**src/rtl/sprite_blitter.sv**
```systemverilog
// Sprite blitter: maps the beam position onto a ROM-resident, optionally scaled, mirrored
// and animated sprite, producing a palette index two pixel clocks later.
module sprite_blitter #(
  parameter int SPR_W      = 50,
  parameter int SPR_H      = 50,
  parameter int SCALE_SH   = 0,
  parameter int FRAMES     = 4,
  parameter int IDX_W      = 4,
  parameter int TRANSP_IDX = 0,
  parameter int ANIM_DIV   = 8,
  localparam int FW = (FRAMES > 1) ? $clog2(FRAMES) : 1,
  localparam int AW = $clog2(SPR_W * SPR_H * FRAMES)
) (
  input  logic             vga_clk,
  input  logic             reset_n,
  input  logic [9:0]       DrawX,
  input  logic [9:0]       DrawY,
  input  logic             blank,
  input  logic             frame_start,
  input  logic [9:0]       pos_x,
  input  logic [9:0]       pos_y,
  input  logic             flip_h,
  input  logic             anim_en,
  input  logic [FW-1:0]    frame_sel,
  output logic [AW-1:0]    rom_addr,
  input  logic [IDX_W-1:0] rom_q,
  output logic [IDX_W-1:0] pix_idx,
  output logic             pix_opaque,
  output logic [FW-1:0]    cur_frame
);

  localparam int CW = (ANIM_DIV > 1) ? $clog2(ANIM_DIV) : 1;

  logic [9:0]       sx_q, sy_q;
  logic             fl_q;
  logic [CW-1:0]    anim_cnt_q, anim_cnt_d;
  logic [FW-1:0]    cur_frame_q, cur_frame_d;
  logic [AW-1:0]    rom_addr_q, rom_addr_d;
  logic             hit_d_q, blank_d_q;
  logic [IDX_W-1:0] pix_idx_q;
  logic             pix_opaque_q;

  logic [10:0] lx, ly, u, v;
  logic        hit;
  logic [31:0] addr_full;

  // Offsets are taken modulo 2^11, so a beam left of/above the sprite yields a huge lx/ly;
  // the explicit >= terms keep that from aliasing into a hit.
  always_comb begin
    lx  = {1'b0, DrawX} - {1'b0, sx_q};
    ly  = {1'b0, DrawY} - {1'b0, sy_q};
    hit = (DrawX >= sx_q) && (DrawY >= sy_q) &&
          ({21'd0, lx} < 32'(SPR_W << SCALE_SH)) &&
          ({21'd0, ly} < 32'(SPR_H << SCALE_SH));
    u = lx >> SCALE_SH;
    v = ly >> SCALE_SH;
    if (fl_q) u = 11'(SPR_W - 1) - u;
    addr_full  = 32'(cur_frame_q) * 32'(SPR_W * SPR_H) + 32'(v) * 32'(SPR_W) + 32'(u);
    rom_addr_d = hit ? AW'(addr_full) : '0;
  end

  always_comb begin
    anim_cnt_d  = anim_cnt_q;
    cur_frame_d = cur_frame_q;
    if (frame_start) begin
      if (anim_en) begin
        if (32'(anim_cnt_q) == 32'(ANIM_DIV - 1)) begin
          anim_cnt_d  = '0;
          cur_frame_d = (32'(cur_frame_q) == 32'(FRAMES - 1)) ? '0 : cur_frame_q + FW'(1);
        end else begin
          anim_cnt_d = anim_cnt_q + CW'(1);
        end
      end else begin
        anim_cnt_d  = '0;
        cur_frame_d = (32'(frame_sel) >= 32'(FRAMES)) ? '0 : frame_sel;
      end
    end
  end

  // NOTE: every stage, pipeline included, is cleared by the async reset so pix_opaque drops the
  // moment reset_n falls; state is written with <= so all stages sample pre-edge values together.
  always_ff @(posedge vga_clk or negedge reset_n) begin
    if (!reset_n) begin
      sx_q         <= '0;
      sy_q         <= '0;
      fl_q         <= 1'b0;
      anim_cnt_q   <= '0;
      cur_frame_q  <= '0;
      rom_addr_q   <= '0;
      hit_d_q      <= 1'b0;
      blank_d_q    <= 1'b0;
      pix_idx_q    <= '0;
      pix_opaque_q <= 1'b0;
    end else begin
      if (frame_start) begin
        sx_q <= pos_x;
        sy_q <= pos_y;
        fl_q <= flip_h;
      end
      anim_cnt_q   <= anim_cnt_d;
      cur_frame_q  <= cur_frame_d;
      rom_addr_q   <= rom_addr_d;
      hit_d_q      <= hit;
      blank_d_q    <= blank;
      pix_idx_q    <= rom_q;
      pix_opaque_q <= hit_d_q && blank_d_q && (32'(rom_q) != 32'(TRANSP_IDX));
    end
  end

  assign rom_addr   = rom_addr_q;
  assign pix_idx    = pix_idx_q;
  assign pix_opaque = pix_opaque_q;
  assign cur_frame  = cur_frame_q;

endmodule

```
**config.mk**
```make
export PLATFORM = ihp-sg13g2
export DESIGN_NAME = sprite_blitter
export DESIGN_NICKNAME = d
export VERILOG_FILES = /design/src/rtl/sprite_blitter.sv
export SDC_FILE = /design/constraint.sdc
export NUM_CORES = 1
export LEC_CHECK = 0
export BUFFER_PORTS_ARGS = -buffer_cell sg13g2_buf_2
export CORE_ASPECT_RATIO = 0.6
export CORE_MARGIN = 25
export CORE_UTILIZATION = 45
export CTS_BUF_LIST = sg13g2_buf_2
export DETAILED_ROUTE_END_ITERATION = 12
export GPL_TIMING_DRIVEN = 0
export PLACE_DENSITY = 0.73
export RECOVER_POWER = 100
export SYNTH_ARGS = -nofsm -noshare
export SYNTH_HDL_FRONTEND = slang
export SYNTH_SLANG_ARGS = --single-unit
```
**constraint.sdc**
```tcl
create_clock -name vga_clk -period 5.65 [get_ports vga_clk]
set_input_delay 0.565 -clock vga_clk [delete_from_list [all_inputs] [get_ports vga_clk]]
set_output_delay 0.565 -clock vga_clk [all_outputs]
set_load 0.01 [all_outputs]
```
# Word level (Yosys, flattened, before mapping)

Cells that the tools add are included.
Widths: inputs -> output; s select.

Add/sub/neg operators: 7
Multiply operators: 2
Magnitude comparators: 4
Eq/ne operators: 3
Mux-type cells: 7
Reduce and logical (&&, ||, !) cells: 7

Operator list:

| kind                  | count |
|---|---|
| $lt 11x6->1 const B   | 2 |
| $sub 10x10->11        | 2 |
| $ge 10x10->1          | 2 |
| $add 14x11->14        | 1 |
| $add 14x14->14        | 1 |
| $mux 14               | 1 |
| $mul 11x5->13 const B | 1 |
| $mul 2x10->12 const B | 1 |
| $mux 11               | 1 |
| $sub 6x11->11 const A | 1 |
| $mux 2                | 3 |
| $mux 3                | 2 |
| $logic_and 1x1->1     | 5 |
| $reduce_bool 4->1     | 1 |
| $add 3x1->3 const B   | 1 |
| $eq 3x3->1 const B    | 1 |
| $add 2x1->2 const B   | 1 |
| $eq 2x2->1 const B    | 1 |
| $ne 2x1->1 const B    | 1 |
| $reduce_and 2->1      | 1 |

Register bits after elaboration: 47
Input bits: 52
Output and inout bits: 21
Logic and storage cells: 40

# Depth between registers and ports, before layout

Gate-level depths: netlist of the first run.

Depth after elaboration: 5
Gate-level depth with buffers: 25
Gate-level depth less buffers: 18

# Worst setup path after synthesis of the first run

No wires, ideal clock.

Kind: input port to flip-flop
Start point: in DrawY[3]
End point: reg rom_addr_q[11] (netlist: rom_addr[11])
Library setup time: 126 ps
Arrival: 3,264 ps
Data required time: 5,524 ps
Slack: 2,260 ps
Cell stages on the path: 24
Cells stage by stage: buf_2 > inv_1 > a221oi_1 > a21o_1 > buf_1 > a21o_1 > xor2_1 > buf_2 > xnor2_1 > nand3_1 > buf_4 > and3_1 > buf_4 > o21ai_1 > nand4_1 > and3_1 > nor4_2 > nand3_1 > a21o_1 > buf_4 > and4_1 > nor4_2 > a21oi_1 > nor3_2

Word-level cells in the longest chain between the ends: 5
Elaborated cells on any way between the ends: 10
Those cells by class: add/sub: 3; mul: 1; order compare: 2; mux: 1; reduce/logical: 3

RTL lines:

| what                                                       | RTL line | RTL |
|---|---|---|
| start: declaration                                         | 17       | `input logic [9:0] DrawY,` |
| $sub 10x10->11 / $ge 10x10->1 (equally long branches)      | 51, 52   |  |
| $mul 11x5->13 / $logic_and 1x1->1 (equally long branches)  | 58, 52   |  |
| $add 14x14->14 / $logic_and 1x1->1 (equally long branches) | 58, 52   |  |
| $add 14x11->14 / $logic_and 1x1->1 (equally long branches) | 58, 53   |  |
| $mux 14 *                                                  | 59       | `rom_addr_d = hit ? AW'(addr_full) : '0;` |
| via rom_addr_d[11]                                         | 38       | `logic [AW-1:0] rom_addr_q, rom_addr_d;` |
| end signal: assignment                                     | 102      | `rom_addr_q <= rom_addr_d;` |
| end: declaration                                           | 38       |  |

The timed path passes the listed nets; every way through them passes the cells marked *.
A chain may end at the register's enable or synchronous reset.

# Final worst setup path of the first run

Start point: in DrawY[0]
End point: reg rom_addr_q[11] (netlist: rom_addr[11])

Same word-level chain as after synthesis.

==> flow_summary.toml, run 1 <==
[clock_network]
cts_setup_buffers = 0
clk_latency_ns = 0.29
root_buffer = "buf_2"
htree_levels = 3
numCtsBuffers = 9
hold_buffers = 0
cts.path.max_buffers = 2
clock-sinks = 47
cts_resized = 0
cts_tree = "done"
clk_pin_slew_ns = 0.08

[sta]
fin_crit_ns = 3.926
rsz0062_at_grt = "no"
finalSetupTns_ns = 0
worst_slew_pin_slew_ns = 0.3618
slew_headroom = 0.8557
fanout_violations = 0
clock_skew_ns = 0.03015
max_freq_mhz = 254.7
hold_viol = 0
setup_viol = 0
fin_crit_sh = 0.6949
slew_viol_final = 0

[synthesis]
synth_seq_cells = 47
synth.net_count = 811
synth-seq-area-share = 0.2410
avgSynthCellArea_um2 = 12.59
synth_top_flop_cell = "dfrbpq_1"
yosys_warnings = 1
yosysMostFrequentCell = "xnor2_1"
synthTopCellsByArea = "dfrbpq_1 24%, xnor2_1 13%, o21ai_1 6.9%"
synth_cell_types = 33
netlist.area_leader.share = 0.2410
synth_cells = 759
synthTopCellsByCount = "84 x xnor2_1, 73 x o21ai_1, 69 x nand2_1"
yosys.area.top_type = "dfrbpq_1"
syn_area_mm2 = 0.009555

[floorplan]
die-area_mm2 = 0.03878
taps = 0
io_pins = 73
initial_core_util = 0.4656
core_area_mm2 = 0.02052
row_count = 29
die_w_um = 238.1
die_h_um = 162.9

[detailed_routing]
wl_metal2_um = 9666
metal3_length_um = 11720
firstDrtPassIters = 6
drt_iter0_markers = 358
num_vias = 5538
postRouteAntennaNets = 0
wl_per_cell_um = 25.44
routed_via_density = 6.380
drt-total-wl_um = 22080
metal4_length_um = 650
drcViolationCount = 0

[critical_path]
timing.reg2reg.setup_slack_ns = 1.80
worst_ep_required_time_ns = 5.81
cp-start-kind = "input pin"
arrival_ns = 4.09
crit_fanout = 8
r2r-end = "rom_addr[11]"
r2r-start = "sy_q[0]"
worstSetupPathType = "input pin to flop"
endpoint_kind = "flop"
r2r_cells = 22

[finish]
seqCellArea_mm2 = 0.002302
syn_to_final_growth_pct = 8.888
multi_input_area_mm2 = 0.006608
drive_gt1_frac = 0.07834
stdcell_area_mm2 = 0.01040
fillers = 1282
nets = 921
diodes = 0

[placed_design]
dp_hpwl_um = 18180
gp_congestion = 0.5241
portBuffers = 64
post_dp_cell_area_mm2 = 0.01039

[global_routing]
grt_max_degree = 9
grt_pass1_wl_um = 35110
grt_overflow = 0
grt.total_usage = 0.07625
antenna_found_initial = 0
grt_pass1_vias = 5674

[hold_path]
hold_class = "flop to flop"
hold_depth = 2
holdPathEnd = "pix_opaque"
hold_path.startpoint = "hit_d_q"

[outcome]
status = "finished, final reports clean"

[power]
power_leakage_uw = 0.6666
power.density_mw_per_mm2 = 190.8
ir_drop_uv = 9257

[flow_run]
cap_violations = 0
## worst max-delay path, stage by stage
cell,delay [ns]
buf_1,0.08
nor2b_1,0.21
or2_1,0.15
buf_1,0.13
buf_1,0.21
nand3b_1,0.15
a221oi_1,0.22
o21ai_1,0.13
o21ai_1,0.27
nand3_1,0.13
buf_4,0.12
and3_1,0.08
buf_4,0.08
o21ai_1,0.09
nand4_1,0.20
and3_1,0.14
nor4_1,0.20
nand3_1,0.19
a221oi_1,0.23
nor3_1,0.08
nor4_1,0.22
a21oi_1,0.12
nor3_2,0.09
## report_power, final
part           switching, uW  internal [uW]
clock                   81.7           32.4
combinational            812            583
sequential              8.12            467
## how the worst max path moves through the flow
| stage | endpoint | cells past startpoint | start |
|---|---|---|---|
| 2_1_floorplan | rom_addr[11] | 24 | DrawY[3] |
| 3_3_place_gp | rom_addr[11] | 20 | DrawX[2] |
| 3_5_place_dp | rom_addr[13] | 23 | DrawY[0] |
| 4_1_cts | rom_addr[13] | 23 | DrawY[0] |
| 5_1_grt | rom_addr[11] | 23 | DrawY[0] |
| 6_report | rom_addr[11] | 23 | DrawY[0] |
## cells in the final DEF, fill, tap and decap left out
| cell | n |
|---|---|
| buf_2 | 58 |
| a21oi_2 | 2 |
| a21o_1 | 21 |
| mux2_1 | 17 |
| nor2b_1 | 31 |
| and2_1 | 14 |
| nor3_1 | 17 |
| xor2_1 | 17 |
| o21ai_1 | 73 |
| nor2b_2 | 2 |
| nor4_2 | 1 |
| nor2_1 | 65 |
| buf_4 | 3 |
| a21oi_1 | 49 |
| or3_1 | 5 |
| xnor2_1 | 84 |
| nand3_1 | 34 |
| nand4_1 | 9 |
| nand2b_1 | 34 |
| and4_1 | 3 |
| inv_1 | 24 |
| nor3_2 | 1 |
| nand3b_1 | 5 |
| or2_1 | 9 |
| a22oi_1 | 10 |
| nor4_1 | 14 |
| or4_1 | 3 |
| nand2_1 | 69 |
| dfrbpq_1 | 47 |
| a221oi_1 | 29 |
| and3_1 | 11 |
| buf_8 | 1 |
| buf_1 | 106 |
## per-layer routing
metal / global-route usage / part of all wire / vias up
Metal4: 0.0001138 / 0.029 / 9
Metal5: 0 / 0.0020 / -
Metal1: - / - / 2879
Metal3: 0.1469 / 0.53 / 125
Metal2: 0.1585 / 0.44 / 2525
## state kept, by name (all words and copies together) (netlist names)
register,flops
rom_addr,14
sx_q,10
sy_q,10
blank_d_q,1
fl_q,1
cur_frame,2
pix_idx,4
anim_cnt_q,3
hit_d_q,1
pix_opaque,1
## metrics by stage
stage | power (uW) | std cells | worst slack, ns | hold WS (ns) | utilization
2_1_floorplan | 1600 | 759 | 2.260 | 0.2436 | -
3_3_place_gp | 1819 | 823 | 1.826 | 0.2528 | 0.4939
3_5_place_dp | 1856 | 858 | 1.692 | 0.2523 | 0.5063
4_1_cts | 1974 | 868 | 1.989 | 0.2689 | 0.5105
5_1_grt | 2139 | 868 | 1.389 | 0.2815 | 0.5070
6_report | 1985 | 868 | 1.724 | 0.2683 | 0.5070
## logic make-up (layout without fill, tap and decap cells)
family | after synthesis | after routing | share of synthesized area
simple gates | 327 | 327 | 0.3059
compound gates | 184 | 184 | 0.2022
xor+xnor | 101 | 101 | 0.1534
buf+inv | 83 | 192 | 0.06514
flops | 47 | 47 | 0.2410
mux | 17 | 17 | 0.03228
## area by class of cell
| class | count | area share |
|---|---|---|
| buffer | 60 | 0.04744 |
| clock buffer | 9 | 0.007848 |
| clock inverter | 1 | 0.0005232 |
| inverter | 23 | 0.01203 |
| multi-input combinational | 629 | 0.6352 |
| sequential | 47 | 0.2213 |
| timing repair buffer | 99 | 0.07569 |
(Power assumes the default switching activity.)
==> run 2, diff against run 1 <==
- clock period: 5.65 -> 3.86 ns (I/O delays scaled with it)
==> run 2 against run 1 <==
Net effect:
- clock skew shrank 0.0035 ns
- count of clock-buffer cells in the layout unchanged
- critical path depth unchanged
- via count rose by 1.1%
- worst setup slack got worse by 1.5 ns
- hold slack lost 0.067 ns
- total power increased by 50%
- routed wire length rose by 1.2%
- first-iteration DRC count shrank 3.4%
- sequential cell count stayed put
- sequential power up 47%
- global-route usage is the same
- critical endpoint unchanged
- highest routed layer unchanged
==> flow_summary.toml, run 2 (synthesis gave the netlist of run 1 again) <==
[outcome]
status = "finished, final reports clean"

[clock_network]
root_buffer = "buf_2"
clk_latency_ns = 0.28
hold_buffers = 0
cts.path.max_buffers = 2
clock-sinks = 47
clk_pin_slew_ns = 0.09
htree_levels = 3
numCtsBuffers = 9
cts_tree = "done"

[finish]
seqCellArea_mm2 = 0.002302
diodes = 0
layout_commonest_cell = "buf_1"
syn_to_final_growth_pct = 10.71
stdcell_area_mm2 = 0.01058
multi_input_area_mm2 = 0.006637
fin_util = 0.5155
fillers = 1264
drive_gt1_frac = 0.08568
nets = 940
largest_reg_flops = 14
final_cell_mix = "121 x buf_1, 84 x xnor2_1, 73 x o21ai_1"

[placed_design]
pre_cts_slack_ns = 0.08142
post_dp_cell_area_mm2 = 0.01039
portBuffers = 64
dp_hpwl_um = 18180
gp_congestion = 0.5241

[global_routing]
antenna_found_initial = 0
grt_overflow = 0
grt.total_usage = 0.07625
grt_pass1_wl_um = 35110
grt_max_degree = 9
grt_pass1_vias = 5674

[critical_path]
timing.reg2reg.setup_slack_ns = 0.25
slowest_delay_ns = 0.40
slowest_stage = "a221oi_1"
r2r-end = "rom_addr[11]"
cp_num_buf_inv = 5
arrival_ns = 3.77
crit_fanout = 8
cp_cell_sequence = "buf_8 > nand2b_1 > a221oi_1 > buf_1 > buf_1 > nand2b_1 > buf_1 > a21o_1 > a221oi_1 > a221oi_1 > or3_1 > and3_1 > nor2_1 > a221oi_1 > buf_2 > nor3_1 > nor4_2 > nand3_1 > a221oi_1 > nor3_1 > nor4_2 > a21oi_1 > nor3_2"
cp_top_family = "simple AND/OR/NAND/NOR gates"
worstSetupPathType = "flop to flop"
cp-start-kind = "flop"
endpoint_kind = "flop"
crit_top_cell = "a221oi_1"
r2r_cells = 23
r2r-start = "sy_q[1]"
worst_ep_required_time_ns = 4.02

[sta]
clock_skew_ns = 0.02661
fin_crit_ns = 3.607
hold_viol = 0
fin_crit_sh = 0.9345
hold_ws_ns = 0.2013
worst_slew_pin_slew_ns = 0.4049
setup_viol = 0
fin_ws_ns = 0.2527
slew_viol_final = 0
slew_headroom = 0.8385
fanout_violations = 0
max_freq_mhz = 277.2

[detailed_routing]
metal4_length_um = 758
wl_metal2_um = 9750
metal3_length_um = 11790
num_vias = 5599
firstDrtPassIters = 7
wl_per_cell_um = 25.19
drt_iter0_markers = 346
postRouteAntennaNets = 0
routed_via_density = 6.312
drcViolationCount = 0
drt-total-wl_um = 22340

[power]
power.density_mw_per_mm2 = 280.8
power_leakage_uw = 0.6592
ir_drop_uv = 13550

[floorplan]
taps = 0
row_count = 29
die_w_um = 238.1
core_area_mm2 = 0.02052
io_pins = 73
die_h_um = 162.9
initial_core_util = 0.4656
die-area_mm2 = 0.03878

[hold_path]
hold_path.startpoint = "blank"
hold_class = "input pin to flop"
holdPathEnd = "blank_d_q"
hold_depth = 1

[flow_run]
cap_violations = 0
[run 2: worst max-delay path by stage]
stage / cells after the start / startpoint / to / slack (ns)
final: 23 / sy_q[1] / rom_addr[11] / 0.25
after detailed placement: 23 / DrawY[0] / rom_addr[13] / 0.08
after floorplan: 24 / DrawY[3] / rom_addr[11] / 0.65
after global placement: 20 / DrawX[2] / rom_addr[11] / 0.21
after global routing: 21 / sy_q[0] / rom_addr[11] / -0.01
after CTS: 23 / sy_q[0] / rom_addr[11] / 0.25
[run 2: worst register-to-register path: stages (launching register included)]
cell      delay, ns
dfrbpq_1       0.22
buf_8          0.08
nand2b_1       0.09
a221oi_1       0.15
buf_1          0.13
buf_1          0.19
nand2b_1       0.11
buf_1          0.15
a21o_1         0.12
a221oi_1       0.08
a221oi_1       0.40
or3_1          0.21
and3_1         0.14
nor2_1         0.06
a221oi_1       0.14
buf_2          0.12
nor3_1         0.05
nor4_2         0.18
nand3_1        0.17
a221oi_1       0.24
nor3_1         0.09
nor4_2         0.17
a21oi_1        0.11
nor3_2         0.09
[run 2: final cells by class]
class | instances | area share
Clock inverter | 1 | 0.0005146
Sequential cell | 47 | 0.2177
Buffer | 60 | 0.04666
Inverter | 23 | 0.01184
Timing Repair Buffer | 118 | 0.08816
Multi-Input combinational cell | 629 | 0.6274
Clock buffer | 9 | 0.007719
[run 2: metrics by stage]
stage,cells,total power (uW),setup TNS [ns]
CTS,868,2889,0
detailed placement,858,2717,0
finish,887,2970,0
floorplan,759,2342,0
global placement,823,2662,0
global route,887,3191,-0.009825
[run 2: timing repair]
item / in CTS / in global routing
setup buffers: 0 / 19
resized for setup: 0 / 2
setup endpoints to repair: 0 / 3
[run 2: routing by layer]
metal | global-route usage | vias up | share of wire
Metal2 | 0.1585 | 2549 | 0.44
Metal1 | - | 2917 | -
Metal4 | 0.0001138 | 8 | 0.034
Metal3 | 0.1469 | 125 | 0.53
Metal5 | 0 | - | 0.0019
[run 2: report_power, final]
group	internal, uW	switching [uW]	total, uW
Combinational	893	1210	2110
Sequential	684	11.9	696
Clock	47.4	120	168
Total	1620	1340	2970
